--- src/rtl/isp_pkg.sv ---
// Shared types and default geometry for the camera frame-buffer writer path.
package isp_pkg;

    localparam int DEF_H_PIXELS = 320;
    localparam int DEF_V_LINES  = 240;
    localparam int DEF_ADDR_W   = 17;

    typedef struct packed {
        logic [3:0] r;
        logic [3:0] g;
        logic [3:0] b;
    } rgb444_t;

    typedef enum logic [1:0] {
        IDLE,
        ARMED,
        CAPTURE,
        DONE
    } cam_state_e;

endpackage

--- src/rtl/cam_sync.sv ---
// Brings the asynchronous camera bus into the clk domain: 2-flop synchronizers,
// registered edge detectors for pclk/href/vsync, and href/data delayed to line up with pclk_rise.
module cam_sync (
    input  logic       clk,
    input  logic       reset,
    input  logic       cam_pclk,
    input  logic       cam_href,
    input  logic       cam_vsync,
    input  logic [7:0] cam_data,
    output logic       pclk_rise,
    output logic       href,
    output logic       href_fall,
    output logic       vsync_rise,
    output logic       vsync_fall,
    output logic [7:0] data
);

    logic [1:0] pclk_sync;
    logic [1:0] href_sync;
    logic [1:0] vsync_sync;
    logic [7:0] data_s1;
    logic [7:0] data_s2;
    logic       pclk_prev;
    logic       href_prev;
    logic       vsync_prev;

    always_ff @(posedge clk or negedge reset) begin
        if (!reset) begin
            pclk_sync  <= '0;
            href_sync  <= '0;
            vsync_sync <= '0;
            data_s1    <= '0;
            data_s2    <= '0;
            pclk_prev  <= 1'b0;
            href_prev  <= 1'b0;
            vsync_prev <= 1'b0;
            pclk_rise  <= 1'b0;
            href       <= 1'b0;
            href_fall  <= 1'b0;
            vsync_rise <= 1'b0;
            vsync_fall <= 1'b0;
            data       <= '0;
        end else begin
            pclk_sync  <= {pclk_sync[0], cam_pclk};
            href_sync  <= {href_sync[0], cam_href};
            vsync_sync <= {vsync_sync[0], cam_vsync};
            data_s1    <= cam_data;
            data_s2    <= data_s1;
            pclk_prev  <= pclk_sync[1];
            href_prev  <= href_sync[1];
            vsync_prev <= vsync_sync[1];
            // Edge flags are registered, so href and data get one extra stage to stay aligned.
            pclk_rise  <= pclk_sync[1] & ~pclk_prev;
            href_fall  <= ~href_sync[1] & href_prev;
            vsync_rise <= vsync_sync[1] & ~vsync_prev;
            vsync_fall <= ~vsync_sync[1] & vsync_prev;
            href       <= href_sync[1];
            data       <= data_s2;
        end
    end

endmodule

--- src/rtl/cam_frame_writer.sv ---
// Camera RGB565 byte stream to RGB444 frame-buffer writes, one per pixel.
// Optional build macro CAM_DECIMATE_EN: VGA camera, keep only even-x/even-y pixels.
module cam_frame_writer
    import isp_pkg::*;
#(
    parameter int H_PIXELS = DEF_H_PIXELS,
    parameter int V_LINES  = DEF_V_LINES,
    parameter int ADDR_W   = DEF_ADDR_W
) (
    input  logic              clk,
    input  logic              reset,
    input  logic              capture_en,
    input  logic              cam_pclk,
    input  logic              cam_href,
    input  logic              cam_vsync,
    input  logic [7:0]        cam_data,
    output logic [ADDR_W-1:0] wAddr,
    output logic [11:0]       wData,
    output logic              we,
    output logic              frame_active,
    output logic              frame_done,
    output logic              frame_short,
    output cam_state_e        state_dbg
);

    localparam logic [ADDR_W-1:0] H_A = ADDR_W'(H_PIXELS);
    localparam logic [ADDR_W-1:0] V_A = ADDR_W'(V_LINES);

    logic       pclk_rise;
    logic       href;
    logic       href_fall;
    logic       vsync_rise;
    logic       vsync_fall;
    logic [7:0] data;

    cam_sync u_sync (
        .clk        (clk),
        .reset      (reset),
        .cam_pclk   (cam_pclk),
        .cam_href   (cam_href),
        .cam_vsync  (cam_vsync),
        .cam_data   (cam_data),
        .pclk_rise  (pclk_rise),
        .href       (href),
        .href_fall  (href_fall),
        .vsync_rise (vsync_rise),
        .vsync_fall (vsync_fall),
        .data       (data)
    );

    cam_state_e        state;
    logic              phase;
    logic [7:0]        byte1;
    logic [ADDR_W-1:0] x_cnt;
    logic [ADDR_W-1:0] y_cnt;
    logic [ADDR_W-1:0] line_base;
`ifdef CAM_DECIMATE_EN
    logic              cam_x_odd;
    logic              cam_y_odd;
`endif

    // RGB565 bits dropped by the 4-bit truncation.
    logic unused_bits;
    assign unused_bits = ^{byte1[3], data[6:5], data[0]};

    assign state_dbg = state;

    always_ff @(posedge clk or negedge reset) begin
        if (!reset) begin
            state        <= IDLE;
            phase        <= 1'b0;
            byte1        <= '0;
            x_cnt        <= '0;
            y_cnt        <= '0;
            line_base    <= '0;
            wAddr        <= '0;
            wData        <= '0;
            we           <= 1'b0;
            frame_active <= 1'b0;
            frame_done   <= 1'b0;
            frame_short  <= 1'b0;
`ifdef CAM_DECIMATE_EN
            cam_x_odd    <= 1'b0;
            cam_y_odd    <= 1'b0;
`endif
        end else begin
            we         <= 1'b0;
            frame_done <= 1'b0;
            case (state)
                IDLE: if (capture_en) state <= ARMED;
                ARMED: begin
                    if (vsync_fall) begin
                        state        <= CAPTURE;
                        frame_active <= 1'b1;
                        frame_short  <= 1'b0;
                    end
                end
                CAPTURE: begin
                    if (vsync_rise) begin
                        // Any half-received pixel is discarded along with the counters.
                        state        <= DONE;
                        frame_active <= 1'b0;
                        frame_done   <= 1'b1;
                        frame_short  <= (y_cnt < V_A);
                        phase        <= 1'b0;
                        x_cnt        <= '0;
                        y_cnt        <= '0;
                        line_base    <= '0;
`ifdef CAM_DECIMATE_EN
                        cam_x_odd    <= 1'b0;
                        cam_y_odd    <= 1'b0;
`endif
                    end else if (href_fall) begin
                        x_cnt <= '0;
                        phase <= 1'b0;
`ifdef CAM_DECIMATE_EN
                        cam_x_odd <= 1'b0;
                        cam_y_odd <= ~cam_y_odd;
                        if (!cam_y_odd) begin
                            y_cnt <= y_cnt + 1'b1;
                            if (y_cnt < V_A) line_base <= line_base + H_A;
                        end
`else
                        y_cnt <= y_cnt + 1'b1;
                        if (y_cnt < V_A) line_base <= line_base + H_A;
`endif
                    end else if (pclk_rise && href) begin
                        phase <= ~phase;
                        if (!phase) begin
                            byte1 <= data;
                        end else begin
                            wData <= rgb444_t'{r: byte1[7:4], g: {byte1[2:0], data[7]}, b: data[4:1]};
                            wAddr <= line_base + x_cnt;
`ifdef CAM_DECIMATE_EN
                            cam_x_odd <= ~cam_x_odd;
                            we <= !cam_x_odd && !cam_y_odd && (x_cnt < H_A) && (y_cnt < V_A);
                            if (!cam_x_odd && !cam_y_odd) x_cnt <= x_cnt + 1'b1;
`else
                            we    <= (x_cnt < H_A) && (y_cnt < V_A);
                            x_cnt <= x_cnt + 1'b1;
`endif
                        end
                    end
                end
                DONE: state <= capture_en ? ARMED : IDLE;
                default: state <= IDLE;
            endcase
        end
    end

endmodule

--- config.mk ---
export PLATFORM = asap7
export DESIGN_NAME = cam_frame_writer
export DESIGN_NICKNAME = d
export VERILOG_FILES = /design/src/rtl/isp_pkg.sv /design/src/rtl/cam_sync.sv /design/src/rtl/cam_frame_writer.sv
export SDC_FILE = /design/constraint.sdc
export NUM_CORES = 1
export LEC_CHECK = 0
export BUFFER_PORTS_ARGS = -buffer_cell BUFx2_ASAP7_75t_R
export CORE_ASPECT_RATIO = 0.6
export CORE_MARGIN = 2
export CORE_UTILIZATION = 42
export CORNER = BC
export CTS_CLUSTER_DIAMETER = 50
export DETAILED_ROUTE_END_ITERATION = 12
export GPL_ROUTABILITY_DRIVEN = 0
export PLACE_DENSITY_LB_ADDON = 0.3
export SLEW_MARGIN = 20
export SYNTH_ARGS = -nofsm -noshare
export SYNTH_HDL_FRONTEND = slang
export SYNTH_SLANG_ARGS = --single-unit
export TNS_END_PERCENT = 1
--- constraint.sdc ---
# times in ps, capacitances in fF
create_clock -name clk -period 385 [get_ports clk]
set_input_delay 38.5 -clock clk [delete_from_list [all_inputs] [get_ports clk]]
set_output_delay 38.5 -clock clk [all_outputs]
set_load 10 [all_outputs]
--- asap7_excerpts/config.mk ---
# From asap7/config.mk (excerpt)
# The design's config.mk overrides what is set with ?=.
export DONT_USE_CELLS          = *x1p*_ASAP7* *xp*_ASAP7*
export DONT_USE_CELLS          += SDF* ICG*
export MIN_ROUTING_LAYER       ?= M2
export MIN_CLK_ROUTING_LAYER   ?= M4
export MAX_ROUTING_LAYER       ?= M7
--- asap7_excerpts/tech.lef ---
# From asap7/lef/asap7_tech_1x_201209.lef (excerpt)
LAYER M2
  TYPE ROUTING ;
  DIRECTION HORIZONTAL ;
  WIDTH 0.018 ;
  PITCH 0.045 0.036 ;
END M2
LAYER M3
  TYPE ROUTING ;
  DIRECTION VERTICAL ;
  PITCH 0.036 ;
  WIDTH 0.018 ;
END M3
LAYER M4
  TYPE ROUTING ;
  DIRECTION HORIZONTAL ;
  PITCH 0.048 ;
  WIDTH 0.024 ;
END M4
LAYER M5
  TYPE ROUTING ;
  DIRECTION VERTICAL ;
  PITCH 0.048 ;
  WIDTH 0.024 ;
END M5
LAYER M6
  TYPE ROUTING ;
  DIRECTION HORIZONTAL ;
  PITCH 0.064 ;
  WIDTH 0.032 ;
END M6
LAYER M7
  TYPE ROUTING ;
  DIRECTION VERTICAL ;
  PITCH 0.064 ;
  WIDTH 0.032 ;
  TYPE ROUTING ;
  DIRECTION VERTICAL ;
END M7
# From asap7/lef/asap7sc7p5t_28_R_1x_220121a.lef (excerpt)
SITE asap7sc7p5t
  CLASS CORE ;
  SIZE 0.054 BY 0.270 ;
END asap7sc7p5t
--- asap7_excerpts/setRC.tcl ---
# From asap7/setRC.tcl (excerpt)
# Resistance in kohm and capacitance in fF, per um of wire. Final timing uses extracted values instead.
set_layer_rc -layer M2 -resistance 4.62311E-02 -capacitance 1.84542E-01
set_layer_rc -layer M3 -resistance 3.63251E-02 -capacitance 1.53955E-01
set_layer_rc -layer M4 -resistance 2.03083E-02 -capacitance 1.89434E-01
set_layer_rc -layer M5 -resistance 1.93005E-02 -capacitance 1.71593E-01
set_layer_rc -layer M6 -resistance 1.18619E-02 -capacitance 1.76146E-01
set_layer_rc -layer M7 -resistance 1.25311E-02 -capacitance 1.47030E-01
set_wire_rc -signal -resistance 3.23151E-02 -capacitance 1.73323E-01
set_wire_rc -clock -resistance 5.13971E-02 -capacitance 1.44549E-01
--- asap7_excerpts/cells.lib ---
/* An excerpt, not the whole library; the values are those that the flow read. Cells: for some kinds
   of gate, the type with the most total area after synthesis (run 1). It also covers part of the
   worst setup path after synthesis (run 1). Some of that path's arcs have their delay table, in
   full. Further tables are examples, with their first few index points only. Units and nominal
   conditions, the same in each file, are given once. Other cells, attributes and tables are
   omitted. */
/* asap7/lib/NLDM/asap7sc7p5t_OA_RVT_FF_nldm_211120.lib.gz */
library (asap7sc7p5t_OA_RVT_FF_nldm_211120) {
  delay_model : table_lookup;
  capacitive_load_unit (1,ff);
  leakage_power_unit : "1pW";
  time_unit : "1ps";
  voltage_unit : "1V";
  nom_temperature : 0;
  nom_voltage : 0.77;
  operating_conditions (PVT_0P77V_0C) {
    process : 1;
    temperature : 0;
    voltage : 0.77;
  }
  cell (OA21x2_ASAP7_75t_R) {
    area : 0.10206;
    leakage_power () {
      value : 118.393;
    }
    pin (Y) {
      direction : output;
      function : "(A1 * B) + (A2 * B)";
    }
    pin (A1) {
      direction : input;
      capacitance : 0.618357;
    }
    pin (A2) {
      direction : input;
      capacitance : 0.64849;
    }
    pin (B) {
      direction : input;
      capacitance : 0.636321;
    }
  }
}
/* asap7/lib/NLDM/asap7sc7p5t_SIMPLE_RVT_FF_nldm_211120.lib.gz */
library (asap7sc7p5t_SIMPLE_RVT_FF_nldm_250407) {
  lu_table_template (delay_template_7x7) {
    variable_1 : input_net_transition;
    variable_2 : total_output_net_capacitance;
  }
  power_lut_template (power_template_7x7) {
    variable_1 : input_transition_time;
    variable_2 : total_output_net_capacitance;
  }
  cell (AND2x2_ASAP7_75t_R) {
    area : 0.08748;
    cell_leakage_power : 91.3895;
    leakage_power () {
      value : 91.3895;
    }
    pin (Y) {
      direction : output;
      function : "(A * B)";
    }
    pin (A) {
      direction : input;
      capacitance : 0.565527;
    }
    pin (B) {
      direction : input;
      capacitance : 0.577011;
    }
  }
  cell (AND2x4_ASAP7_75t_R) {
    area : 0.1458;
    pin (Y) {
      direction : output;
      function : "(A * B)";
      timing () {
        related_pin : "B";
        timing_sense : positive_unate;
        timing_type : combinational;
        cell_rise (delay_template_7x7) {
          index_1 ("5, 10, 20, 40, 80, 160, 320");
          index_2 ("2.88, 5.76, 11.52, 23.04, 46.08, 92.16, 184.32");
          values ( \
            "14.0492, 16.5452, 20.8609, 28.7808, 44.1583, 74.7182, 135.736", \
            "15.5063, 17.9984, 22.314, 30.2444, 45.6274, 76.1916, 137.231", \
            "18.0845, 20.5913, 24.9055, 32.8447, 48.2361, 78.8027, 139.829", \
            "21.4356, 23.9774, 28.3677, 36.4382, 51.8432, 82.4045, 143.436", \
            "25.8018, 28.368, 32.7724, 40.7737, 56.2754, 86.9663, 148", \
            "31.0228, 33.8, 38.2879, 46.2863, 61.7711, 92.3017, 153.415", \
            "36.722, 39.8837, 44.7788, 52.8986, 68.2832, 98.8478, 159.849" \
          );
        }
      }
    }
    pin (A) {
      direction : input;
      capacitance : 1.12829;
    }
    pin (B) {
      direction : input;
      capacitance : 1.0873;
    }
  }
  cell (NAND2x1_ASAP7_75t_R) {
    area : 0.08748;
    cell_leakage_power : 73.0228;
    leakage_power () {
      value : 73.0228;
    }
    pin (Y) {
      direction : output;
      function : "(!A) + (!B)";
      internal_power () {
        related_pin : "B";
        rise_power (power_template_7x7) {
          index_1 ("5, 10, 20");
          index_2 ("0.72, 1.44, 2.88");
          values ( \
            "0.258992, 0.283162, 0.305277", \
            "0.236216, 0.257186, 0.281577", \
            "0.228164, 0.240709, 0.257539" \
          );
        }
      }
    }
    pin (A) {
      direction : input;
      capacitance : 1.07898;
    }
    pin (B) {
      direction : input;
      capacitance : 1.08055;
    }
  }
  cell (OR4x1_ASAP7_75t_R) {
    area : 0.10206;
    pin (Y) {
      direction : output;
      function : "(A) + (B) + (C) + (D)";
      timing () {
        related_pin : "D";
        timing_sense : positive_unate;
        timing_type : combinational;
        cell_fall (delay_template_7x7) {
          index_1 ("5, 10, 20, 40, 80, 160, 320");
          index_2 ("0.72, 1.44, 2.88, 5.76, 11.52, 23.04, 46.08");
          values ( \
            "25.4774, 28.3551, 33.0621, 40.9857, 55.1036, 82.0395, 135.341", \
            "26.2724, 29.148, 33.85, 41.7729, 55.8902, 82.8226, 136.125", \
            "27.7786, 30.6621, 35.3639, 43.2724, 57.4055, 84.3501, 137.654", \
            "30.1552, 33.0999, 37.8695, 45.8455, 59.9948, 86.9274, 140.229", \
            "33.5614, 36.5843, 41.473, 49.6212, 63.9987, 91.0379, 144.367", \
            "39.403, 42.5948, 47.7187, 56.1561, 70.6351, 97.8213, 151.307", \
            "50.4451, 53.9127, 59.4377, 68.282, 83.3181, 110.779, 164.325" \
          );
        }
      }
    }
    pin (A) {
      direction : input;
      capacitance : 0.65693;
    }
    pin (B) {
      direction : input;
      capacitance : 0.613645;
    }
    pin (C) {
      direction : input;
      capacitance : 0.612334;
    }
    pin (D) {
      direction : input;
      capacitance : 0.630443;
    }
  }
  cell (XOR2x2_ASAP7_75t_R) {
    area : 0.16038;
    cell_leakage_power : 157.72;
    leakage_power () {
      value : 157.72;
    }
    pin (Y) {
      direction : output;
      function : "(A * !B) + (!A * B)";
    }
    pin (A) {
      direction : input;
      capacitance : 0.995826;
    }
    pin (B) {
      direction : input;
      capacitance : 1.08174;
    }
  }
}
/* asap7/lib/NLDM/asap7sc7p5t_SEQ_RVT_FF_nldm_220123.lib */
library (asap7sc7p5t_SEQ_RVT_FF_nldm_220123) {
  lu_table_template (delay_template_7x7) {
    variable_1 : input_net_transition;
    variable_2 : total_output_net_capacitance;
  }
  power_lut_template (passive_power_template_7x1) {
    variable_1 : input_transition_time;
  }
  cell (DFFASRHQNx1_ASAP7_75t_R) {
    area : 0.37908;
    leakage_power () {
      value : 190.671;
    }
    pin (QN) {
      direction : output;
      function : "IQN";
      timing () {
        related_pin : "CLK";
        timing_sense : non_unate;
        timing_type : rising_edge;
        cell_fall (delay_template_7x7) {
          index_1 ("5, 10, 20, 40, 80, 160, 320");
          index_2 ("0.72, 1.44, 2.88, 5.76, 11.52, 23.04, 46.08");
          values ( \
            "36.5224, 40.4407, 46.7566, 56.3899, 71.9257, 99.6584, 153.253", \
            "38.0546, 41.9779, 48.2945, 57.9249, 73.4601, 101.169, 154.744", \
            "40.8568, 44.7739, 51.0991, 60.73, 76.2625, 103.966, 157.508", \
            "45.0069, 48.9207, 55.2367, 64.8754, 80.4174, 108.155, 161.747", \
            "50.5199, 54.4289, 60.7485, 70.3828, 85.9414, 113.695, 167.257", \
            "57.7569, 61.6462, 67.9493, 77.5765, 93.1119, 120.851, 174.49", \
            "66.8251, 70.6945, 76.9778, 86.5942, 102.135, 129.85, 183.41" \
          );
        }
      }
    }
    pin (CLK) {
      direction : input;
      capacitance : 0.503152;
      internal_power () {
        when : "(!D * !RESETN * !SETN * !QN)";
        rise_power (passive_power_template_7x1) {
          index_1 ("5, 10, 20");
          values ( \
            "0.3345, 0.32966, 0.324972" \
          );
        }
      }
    }
    pin (D) {
      direction : input;
      capacitance : 0.623429;
    }
    pin (RESETN) {
      direction : input;
      capacitance : 0.802909;
    }
    pin (SETN) {
      direction : input;
      capacitance : 1.16446;
    }
    ff (IQN,IQNN) {
      clear : "!SETN";
      clocked_on : "CLK";
      next_state : "!D";
      preset : "!RESETN";
    }
  }
}
=== Yosys cells after proc, flatten, opt, wreduce, memory -nomap -nowiden ===
Cells that the tools add are included.

* Magnitude comparators: 2
* Equal/unequal tests: 6
* Reduce and logical (&&, ||, !) cells: 16
* Add/subtract/negate cells: 4
* Bitwise operators: 11
* Muxes and demuxes: 30

{| class="wikitable"
|+ Operators by type and width
! operator !! number
|-
| $mux W17 || 9
|-
| $add A17 B1 Y17 const B || 2
|-
| $add A17 B17 Y17 || 1
|-
| $add A17 B9 Y17 const B || 1
|-
| $lt A17 B8 Y1 const B || 1
|-
| $lt A17 B9 Y1 const B || 1
|-
| $mux W1 || 15
|-
| $reduce_and A3 Y1 || 4
|-
| $reduce_and A5 Y1 || 2
|-
| $pmux W2 S4 || 1
|-
| $not A1 Y1 || 7
|-
| $mux W2 || 3
|-
| $reduce_bool A2 Y1 || 3
|-
| $reduce_bool A3 Y1 || 2
|-
| $and A1 B1 Y1 || 4
|-
| $eq A2 B2 Y1 const B || 2
|-
| $ne A2 B1 Y1 const B || 2
|-
| $pmux W1 S2 || 2
|-
| $reduce_and A2 Y1 || 2
|-
| $eq A2 B1 Y1 const B || 1
|-
| $logic_and A1 B1 Y1 || 2
|-
| $logic_not A2 Y1 || 1
|-
| $ne A2 B2 Y1 const B || 1
|}

* Output and inout port bits: 35
* Logic and storage cells: 94
* Bits in registers: 132

=== Logic depth before layout (Yosys ltp) ===
Gate-level depths: netlist (run 1).

* Depth after elaboration: 7
* Mapped depth: 8
* Depth with buffers taken out: 7

=== Cells and area by module ===
A second synthesis (run 1) with hierarchy kept.

* Cells, all modules: 539
* Area, all modules: 84.841 um2

{| class="wikitable"
|+ Modules (own cells, without submodules)
! module !! cells each !! times used !! sequential area each (um2) !! area an instance (um2)
|-
| cam_frame_writer || 462 || 1 || 33.359 || 68.613
|-
| cam_sync || 77 || 1 || 14.026 || 16.228
|}

=== Least setup slack after synthesis (run 1) ===
OpenSTA, ideal clock, no wires.

* Path kind: flip-flop to flip-flop
* Start: register x_cnt[0]
* End: register x_cnt[16]
* Arrival: 266.7 ps
* Period minus slack after synthesis: 281.2 ps
* Path slack: 103.8 ps
* Stages on the path, launching flop included: 8
* Setup time: 14.6 ps
* Cell sequence: DFFASRHQNx1 OR4x1 OR4x1 OR4x1 OR4x1 OR3x1 XOR2x2 AND2x4

* Word-level cells in the longest chain between the ends: 5

{| class="wikitable"
|+ Ends and longest elaborated chain
! element !! line !! RTL
|-
| start, declared || cam_frame_writer.sv:54 || <nowiki>logic [ADDR_W-1:0] x_cnt;</nowiki>
|-
| start signal, assigned || cam_frame_writer.sv:140 || <nowiki>x_cnt <= x_cnt + 1'b1;</nowiki>
|-
| $add A17 B1 Y17 || cam_frame_writer.sv:140 ||
|-
| $mux W17 || cam_frame_writer.sv:129 || <nowiki>if (!phase) begin</nowiki>
|-
| $mux W17 || cam_frame_writer.sv:127 || <nowiki>end else if (pclk_rise && href) begin</nowiki>
|-
| $mux W17 || cam_frame_writer.sv:113 || <nowiki>end else if (href_fall) begin</nowiki>
|-
| $mux W17 || cam_frame_writer.sv:99 || <nowiki>if (vsync_rise) begin</nowiki>
|}

Every way passes these cells. The select of a mux whose other input is x is not followed.
A chain may end at the register's enable or synchronous reset.

=== Worst setup path in the final report (run 1) ===
Same ends and word-level chain as after synthesis.

=== Cells and area after synthesis (run 1), for the excerpt's cell types ===
{| class="wikitable"
|+ Instances and area
! library cell !! number !! total area (um2)
|-
| DFFASRHQNx1 || 125 || 47.385
|-
| NAND2x1 || 38 || 3.324
|-
| AND2x2 || 35 || 3.062
|-
| OA21x2 || 30 || 3.062
|-
| XOR2x2 || 19 || 3.047
|-
| OR4x1 || 17 || 1.735
|-
| AND2x4 || 1 || 0.146
|-
| other types (23) || 257 || 22.278
|-
| all cells || 522 || 84.039
|}

=== Slew, load and delay along the worst setup path after synthesis (run 1) ===
OpenSTA, ideal clock, no wires.

* Path kind: flip-flop to flip-flop
* Clock arrival at the launching flip-flop: 0.0 ps

{| class="wikitable"
|+ Arc by arc
! library cell !! pins !! edge in and out !! slew at the input (ps) !! load (fF) !! arc delay (ps) !! arrival at the output (ps)
|-
| DFFASRHQNx1 || CLK to QN || rise to fall || 0.0 || 4.62 || 51.0 || 51.0
|-
| OR4x1 || D to Y || fall to fall || 35.1 || 4.23 || 41.0 || 92.0
|-
| OR4x1 || C to Y || fall to fall || 27.3 || 3.11 || 37.0 || 129.1
|-
| OR4x1 || D to Y || fall to fall || 22.3 || 2.94 || 35.8 || 164.9
|-
| OR4x1 || C to Y || fall to fall || 21.0 || 3.40 || 36.8 || 201.7
|-
| OR3x1 || C to Y || fall to fall || 23.6 || 1.68 || 26.1 || 227.8
|-
| XOR2x2 || B to Y || fall to rise || 13.7 || 1.09 || 25.9 || 253.7
|-
| AND2x4 || B to Y || rise to rise || 8.1 || 0.62 || 13.0 || 266.7
|}

* Arrival: 266.7 ps
* Required time: 370.4 ps
* Path slack: 103.8 ps

==> flow_metrics.tcl, run 1 <==
set metrics [dict create \
    row_count 39 \
    insertion_delay_ps 62 \
    finalNetCount 741 \
    async_reset_ff_frac 1.00 \
    end_kind "flip-flop" \
    skew_ps 4.20 \
    holdWs_ps 4.76 \
    ys_ff_latch 125 \
    ys_top_cells_by_count "DFFASRHQNx1, INVx1, NAND2x1, AND2x2, OA21x2" \
    synth_ff_type "DFFASRHQNx1" \
    dp_hpwl_mm 1.04 \
    wire_per_inst_um 1.77 \
    netlist_area_um2 84.0 \
    grt_first_pass_wirelength_mm 2.38 \
    synth_most_common_cell "DFFASRHQNx1" \
    vias_per_cell 6.38 \
    synth_cells 522 \
    p_per_area_mw_per_mm2 12600 \
    die-area_um2 333 \
    critPathArrivalTime_ps 344 \
    outcome "finished clean" \
    grt_util_m4 0.0249 \
    cts_tree "built" \
    grt_max_degree 63 \
    route.detailed.drc 0 \
    postCtsResizedCells 0 \
    wl_mm 1.44 \
    antenna_cells 0 \
    grt_pass1_vias 4852 \
    tightestPinTransition_ps 200 \
    coreArea_um2 192 \
    worstPathRequired_ps 431 \
    crit_top_cell "OR4x1" \
    relSlewSlack 0.375 \
    holdPathEnd "state_dbg[0]" \
    worst-setup-path-type "reg2reg" \
    grtUsagem2 0.127 \
    start_util 0.439 \
    r2r_end "x_cnt[16]" \
    max_freq_ghz 3.36 \
    path_cells "OR4x1 > OR4x1 > OR4x1 > OR4x1 > OR3x1 > XOR2x2 > AND2x4" \
    die_w_um 22.3 \
    placed_cell_area_um2 93.9 \
    m3_usage 0.102 \
    yosysSeqAreaShare 0.564 \
    period_needed_ps 298 \
    min_from "capture_en" \
    htree_levels 4 \
    clockRootBuffer "BUFx4" \
    synth_area_leaders "DFFASRHQNx1, NAND2x1, AND2x2" \
    finalHoldViolCount 0 \
    leakage_nw 49.7 \
    crit_path_start_kind "flip-flop" \
    path_max_fanout 6 \
    slew_viol_final 0 \
    r2r-start "x_cnt[0]" \
    synth_top_cell_area_share 0.564 \
    slowest_delay_ps 56 \
    portBuffers 48 \
    worstHoldPathCells 4 \
    grtUsageTotal 0.0543 \
    cts_num_sinks 125 \
    grt-ovfl-total 0 \
    stdcell_area_um2 102 \
    tns_ps 0 \
    maxCapViolCount 0 \
    crit_slowest_cell "DFFASRHQNx1" \
    reg2reg_slack_ps 87 \
    grt_setup_unrepaired "no" \
    numCtsBuffers 17 \
    post-route-period-util 0.774 \
    ctsLongestPathBuffers 2 \
    yosysWarnings 1 \
    reg2regPathDepth 7 \
    num_vias 5222 \
    ios 49 \
    setup-violations-final 0 \
    peakVddDrop_uv 3900 \
    ant_nets 0 \
    hp-class "in2reg" \
    syn_to_final_growth_pct 20.9 \
    drt_iter0_drc 192 \
    synth_area_per_cell_um2 0.161 \
    die_h_um 15.0 \
    p_total_mw 1.28 \
    drt_first_pass_iters 4 \
    final_util 0.530 \
    grt-busiest-layer "M2" \
    yosysUniqueCellTypes 30 \
    drive_gt1_frac 0.339 \
    clk_pin_slew_ps 11 \
    yosys.area.top_type "DFFASRHQNx1" \
]
cells in the final DEF (no fill, tap or decap), types with 17 or more instances in the layout:
cell type and instances:
TIEHIx1 125, OR3x1 27, XOR2x2 19, NAND2x1 38
BUFx2 84, OR4x1 17, AND2x2 35, DFFASRHQNx1 125
INVx1 68, AND3x1 23, OA21x2 30
routing by layer:
layer  wire (µm)  up-vias
M5            30        0
M2           608     2963
M1             -     1982
M7             0        -
M4           117       44
M3           688      233
M6             0        0
critical path, delay by kind of cell, from the launching register on:
family | cells | cell delay, ps
simple gates | 6 | 199
flops | 1 | 56
xor+xnor | 1 | 27
flip-flops by register name, summed over array words and instances, names as in the netlist, 2 cells and up:
signal and flops:
u_sync.data_s2 8, u_sync.pclk_sync 2, x_cnt 17, line_base 11, state_dbg 2, u_sync.data_s1 8, u_sync.vsync_sync 2, u_sync.data 8
byte1 7, y_cnt 17, wAddr 17, wData 12, u_sync.href_sync 2
layout make-up:
cell class / count / area (µm²)
timing repair buffer: 88 / 6.52
fill: 952 / 90.0
inverter: 68 / 2.97
sequential: 125 / 47.4
multi-input combinational: 302 / 31.7
tap: 78 / 2.27
clock buffer: 25 / 4.64
clock inverter: 7 / 0.612
tie: 125 / 5.47
where the power goes:
group	switching, mW	internal [mW]
registers	0.0565	0.408
logic	0.163	0.110
clock network	0.207	0.341
total	0.426	0.859
metrics by stage:
step	worst slack [ps]	std cells
floorplan	104	646
global placement	95.5	752
detailed placement	91.6	752
CTS	88.3	818
global route	81.9	818
finish	87.1	818
worst max path at each step:
stage / to / cells past startpoint / startpoint / slack, ps
after floorplan: x_cnt[16] / 7 / x_cnt[0] / 104
after global placement: x_cnt[16] / 7 / x_cnt[0] / 96
after detailed placement: x_cnt[16] / 7 / x_cnt[0] / 92
after CTS: x_cnt[16] / 7 / x_cnt[0] / 88
after global routing: x_cnt[16] / 7 / x_cnt[0] / 82
final: x_cnt[16] / 7 / x_cnt[0] / 87
logic make-up (layout without fill, tap and decap cells):
logic type | count (synthesis) | in the layout | synth area share
and+or+nand+nor | 174 | 174 | 0.187
adders and majority gates | 7 | 7 | 0.0109
xor gates and xnor gates | 35 | 35 | 0.0668
AOI/OAI and AO/OA | 86 | 86 | 0.113
other | 1 | 125 | 0.000520
buffers and inverters | 94 | 188 | 0.0579
DFF | 125 | 125 | 0.564
what timing repair did:
| action | CTS | global route |
|---|---|---|
| hold endpoints to repair | 12 | 0 |
| setup buffers | 0 | 0 |
| hold buffers | 34 | 0 |
(Power assumes the default switching activity.)
==> inputs of run 2 (changes only) <==
- ABC_AREA: not set -> 1
- clock period: 385 -> 260 ps (I/O delays scaled with it)
==> run 2 against run 1 <==
Against the previous run: core utilization fell by 1.1 points; flip-flop and latch count did not move; via count rose by 16%; die area rose by 8.4%; register-to-register slack got worse by 61 ps; cell area rose by 11%; first-iteration DRC count fell by 30%; total power rose by 82%; critical path type unchanged; critical endpoint is now x_cnt[7]; largest cell class unchanged; largest power group unchanged; highest routed layer unchanged.
==> flow_metrics.tcl, run 2 <==
set metrics [dict create \
    outcome "finished clean" \
    tns_ps 0 \
    p_per_area_mw_per_mm2 20700 \
    worst-setup-path-type "reg2reg" \
    wl_m2_um 775 \
    yosys.area.top_type "DFFASRHQNx1" \
    synth_top_cell_area_share 0.508 \
    finalNetCount 883 \
    layout.cells.most_common_list "DFFASRHQNx1, TIEHIx1, INVx1, BUFx2, NOR2x1" \
    synthSimpleGateAreaFrac 0.219 \
    cts_tree "built" \
    synth_ff_type "DFFASRHQNx1" \
    async_reset_ff_frac 1.00 \
    wire_per_inst_um 1.77 \
    die_h_um 15.5 \
    yosysWarnings 1 \
    leakage_nw 54.1 \
    worstPathRequired_ps 307 \
    clk_pin_slew_ps 11 \
    grt_max_degree 56 \
    setup-violations-final 0 \
    synth_most_common_cell "DFFASRHQNx1" \
    synth_xor_area_frac 0.0396 \
    grt_setup_unrepaired "no" \
    yosysSeqAreaShare 0.508 \
    dp_hpwl_mm 1.26 \
    grt-ovfl-total 0 \
    critPathArrivalTime_ps 281 \
    reg2reg_slack_ps 26 \
    insertion_delay_ps 63 \
    drt_iter0_drc 134 \
    ys_top_cells_by_count "DFFASRHQNx1, INVx1, NOR2x1, AO21x1, NAND2x1" \
    skew_ps 4.33 \
    ios 49 \
    grt_first_pass_wirelength_mm 2.76 \
    tightestPinTransition_ps 131 \
    cts_num_sinks 125 \
    end_kind "flip-flop" \
    netlist_area_um2 93.2 \
    synth_cells 638 \
    drive_gt1_frac 0.254 \
    placed_cell_area_um2 104 \
    die-area_um2 361 \
    num_vias 6033 \
    grt_pass1_vias 5430 \
    synth_area_per_cell_um2 0.146 \
    worstHoldPathCells 4 \
    crit_path_start_kind "flip-flop" \
    period_needed_ps 234 \
    vias_per_cell 6.25 \
    yosysUniqueCellTypes 41 \
    ctsLongestPathBuffers 2 \
    htree_levels 4 \
    crit_end "x_cnt[7]" \
    r2r-start "state_dbg[0]" \
    finalHoldViolCount 0 \
    m3_wirelength_um 755 \
    synth_area_leaders "DFFASRHQNx1, NOR2x1, INVx1" \
    stdcell_area_um2 113 \
    antenna_cells 0 \
    fillerInstances 1116 \
    syn_to_final_growth_pct 21.0 \
    postCtsResizedCells 0 \
    grtUsageTotal 0.0595 \
    hp-class "in2reg" \
    die_w_um 23.2 \
    multi_input_area_um2 38.5 \
    ys_ff_latch 125 \
    synth-adder-area-share 0.00282 \
    instances_no_fill 966 \
    synth-compound-area-share 0.152 \
    slew_viol_final 0 \
    reg2regPathDepth 8 \
    dpl.cell_count 886 \
    route.detailed.drc 0 \
    peakVddDrop_uv 10600 \
    reg_top3 "wAddr x17, x_cnt x17, y_cnt x17" \
    wl_m4_um 130 \
    post-route-period-util 0.898 \
    start_util 0.429 \
    ant_nets 0 \
    max_freq_ghz 4.28 \
    holdWs_ps 4.96 \
    row_count 42 \
    startpoint "state_dbg[0]" \
    drt_first_pass_iters 3 \
    regArea_um2 47.4 \
    coreArea_um2 217 \
    portBuffers 48 \
    r2r_end "x_cnt[7]" \
    maxCapViolCount 0 \
    wl_mm 1.71 \
    path_max_fanout 11 \
    clockRootBuffer "BUFx4" \
    cts_setup_buffers 0 \
    numCtsBuffers 17 \
    synth_comb_area_leader "simple AND/OR/NAND/NOR gates" \
    relSlewSlack 0.592 \
]
run 2: power by group:
group | switching (mW) | total [mW] | leakage [nW] | internal (mW)
sequential | 0.0923 | 0.781 | 13.5 | 0.689
clock | 0.313 | 0.794 | 4.59 | 0.481
combinational | 0.488 | 0.762 | 35.9 | 0.274
total | 0.893 | 2.34 | 54.1 | 1.44
run 2: stage by stage:
stage	total power [mW]	utilization	worst slack (ps)
after global routing	2.41	0.519	20.1
after global placement	1.54	0.479	36.2
after CTS	2.35	0.519	27.7
after detailed placement	1.54	0.479	32.2
final	2.34	0.519	26.4
after floorplan	1.42	-	47.7
run 2: cells by family after synthesis:
kind of cell,after synthesis
AND/OR/NAND/NOR,211
buffers and inverters,144
AO/OA/AOI/OAI,132
flip-flops,125
XOR/XNOR,23
adder cells (fa/ha/maj),2
other,1
run 2: routing by layer:
metal,global-route usage,up-vias,share of wire
M1,-,2330,-
M2,0.153,3393,0.45
M3,0.104,258,0.44
M4,0.0191,52,0.076
M5,0.0170,0,0.029
M6,0,0,0
M7,0,-,0
run 2: final cells by class:
| cell class | count | area share |
|---|---|---|
| multi-input cells | 368 | 0.341 |
| tie cells | 125 | 0.0485 |
| repair buffers | 110 | 0.0746 |
| clock buffers | 24 | 0.0390 |
| clock inverters | 8 | 0.00595 |
| flip-flops and latches | 125 | 0.420 |
| well taps | 84 | 0.0217 |
| inverters | 122 | 0.0487 |
run 2: how the worst min path moves through the flow:
stage,from,to
3_5_place_dp,cam_data[2],u_sync.data_s1[2]
4_1_cts,capture_en,state_dbg[0]
5_1_grt,capture_en,state_dbg[0]
6_report,capture_en,state_dbg[0]
3_3_place_gp,cam_href,u_sync.href_sync[0]
2_1_floorplan,reset,byte1[0]
run 2: repair_timing:
action	in CTS	in global routing
hold buffers	48	0
setup endpoints to repair	0	0
endpoints found under the hold margin	67	0
run 2: worst max-delay path: stages (launching register included):
cell and delay [ps]:
DFFASRHQNx1 52, NAND2x2 25, AO21x2 22, NOR2x2 11
BUFx3 25, INVx2 19, NOR2x1 25, NAND2x1 17
AND3x1 19
==> inputs of run 3 (changes only) <==
- CORE_MARGIN: 2 -> 1
==> run 3 against run 2 <==
Against the previous run: clock power up 5.8%; first-iteration DRC count up 30%; flip-flop and latch count unchanged; global-route usage up 1.5 points; clock skew down 0.67 ps; via count up 0.35%; critical path depth unchanged; routed wire length down 0.99%; non-clock buffer count up 1; sequential share of layout area down 0.14 points; clock-buffer cell count up 3; die area down 20%.
==> flow_metrics.tcl, run 3 (same netlist as run 2, synthesis figures left out) <==
set metrics [dict create \
    outcome "finished clean" \
    tightestPinTransition_ps 134 \
    vias_per_cell 6.27 \
    drt_iter0_drc 174 \
    ios 49 \
    leakage_nw 54.5 \
    post-route-period-util 0.865 \
    portBuffers 48 \
    instances_no_fill 965 \
    cts_num_sinks 125 \
    antenna_cells 0 \
    drive_gt1_frac 0.253 \
    reg2reg_slack_ps 35 \
    finalHoldViolCount 0 \
    p_per_area_mw_per_mm2 21100 \
    coreArea_um2 217 \
    wl_mm 1.69 \
    num_vias 6054 \
    maxCapViolCount 0 \
    dp_hpwl_mm 1.21 \
    slowest_delay_ps 44 \
    postCtsResizedCells 0 \
    hp-class "in2reg" \
    start_util 0.429 \
    clk_pin_slew_ps 10 \
    reg2regPathDepth 8 \
    grt_first_pass_wirelength_mm 2.71 \
    worstHoldPathCells 4 \
    wire_per_inst_um 1.75 \
    ant_nets 0 \
    pre_cts_ws_ps 38.8 \
    holdWs_ps 4.56 \
    finalNetCount 884 \
    die_w_um 21.2 \
    drt_first_pass_iters 4 \
    peakVddDrop_uv 10100 \
    grt_max_degree 40 \
    clockRootBuffer "BUFx4" \
    route.detailed.drc 0 \
    syn_to_final_growth_pct 21.4 \
    end_kind "flip-flop" \
    stdcell_area_um2 113 \
    crit_slowest_cell "DFFASRHQNx1" \
    path_max_fanout 16 \
    numCtsBuffers 17 \
    row_count 42 \
    min_from "capture_en" \
    layout.cells.most_common_list "DFFASRHQNx1, TIEHIx1, INVx1, BUFx2, NOR2x1" \
    holdBufCountCts 50 \
    crit_top_cell "NAND2x2" \
    dpl.cell_count 885 \
    slew_viol_final 0 \
    die-area_um2 287 \
    cts_tree "built" \
    grtUsageTotal 0.0749 \
    final_util 0.521 \
    p_total_mw 2.38 \
    r2r_end "x_cnt[9]" \
    holdPathEnd "state_dbg[0]" \
    grt_setup_unrepaired "no" \
    die_h_um 13.5 \
    crit_path_start_kind "flip-flop" \
    critPathArrivalTime_ps 272 \
    max_freq_ghz 4.44 \
    grt-ovfl-total 0 \
    r2r-start "state_dbg[1]" \
    worstPathRequired_ps 307 \
    ctsLongestPathBuffers 2 \
    path_cells "INVx3 > NAND2x2 > AO21x2 > NOR2x2 > NAND2x2 > INVx2 > AO21x1 > AND3x1" \
    relSlewSlack 0.582 \
    period_needed_ps 225 \
    htree_levels 4 \
    cts_setup_buffers 0 \
    grt_pass1_vias 5441 \
    reg_top3 "wAddr x17, x_cnt x17, y_cnt x17" \
    worst-setup-path-type "reg2reg" \
    placed_cell_area_um2 104 \
    setup-violations-final 0 \
    insertion_delay_ps 62 \
    tns_ps 0 \
    skew_ps 3.66 \
    setup_ws_ps 35.0 \
]
==> run 3: worst max-delay path: cells and delay by family, from the launching register on <==
kind                   cells  cell delay, ps
DFF                        1              44
buffers and inverters      2              41
and+or+nand+nor            4              71
AOI/OAI and AO/OA          2              45
==> run 3: worst max-delay path by stage <==
| stage | from | end | slack [ps] | depth (start not counted) |
|---|---|---|---|---|
| floorplan | state_dbg[1] | line_base[8] | 48 | 9 |
| global placement | state_dbg[1] | x_cnt[9] | 41 | 8 |
| detailed placement | state_dbg[1] | x_cnt[9] | 39 | 8 |
| CTS | state_dbg[1] | x_cnt[9] | 37 | 8 |
| global route | state_dbg[1] | x_cnt[9] | 26 | 8 |
| finish | state_dbg[1] | x_cnt[9] | 35 | 8 |
==> run 3: final cells by class <==
class / instances / area, µm²
clock buffers: 27 / 5.10
clock inverters: 3 / 0.233
fillers: 1109 / 104
inverters: 122 / 5.50
multi-input cells: 368 / 38.5
flip-flops and latches: 125 / 47.4
well taps: 84 / 2.45
tie cells: 125 / 5.47
repair buffers: 111 / 8.53
==> run 3: where the power goes <==
part	internal, mW	switching (mW)
Sequential	0.689	0.0927
Clock	0.546	0.294
Combinational	0.274	0.489
==> run 3: layer usage <==
metal  wire [µm]  vias up  track usage  part of all wire
M7             0        -            0                 0
M6             0        0            0                 0
M5            43        0       0.0197             0.025
M4           151       53       0.0252             0.089
M3           738      279        0.130              0.44
M2           759     3392        0.195              0.45
M1             -     2330            -                 -
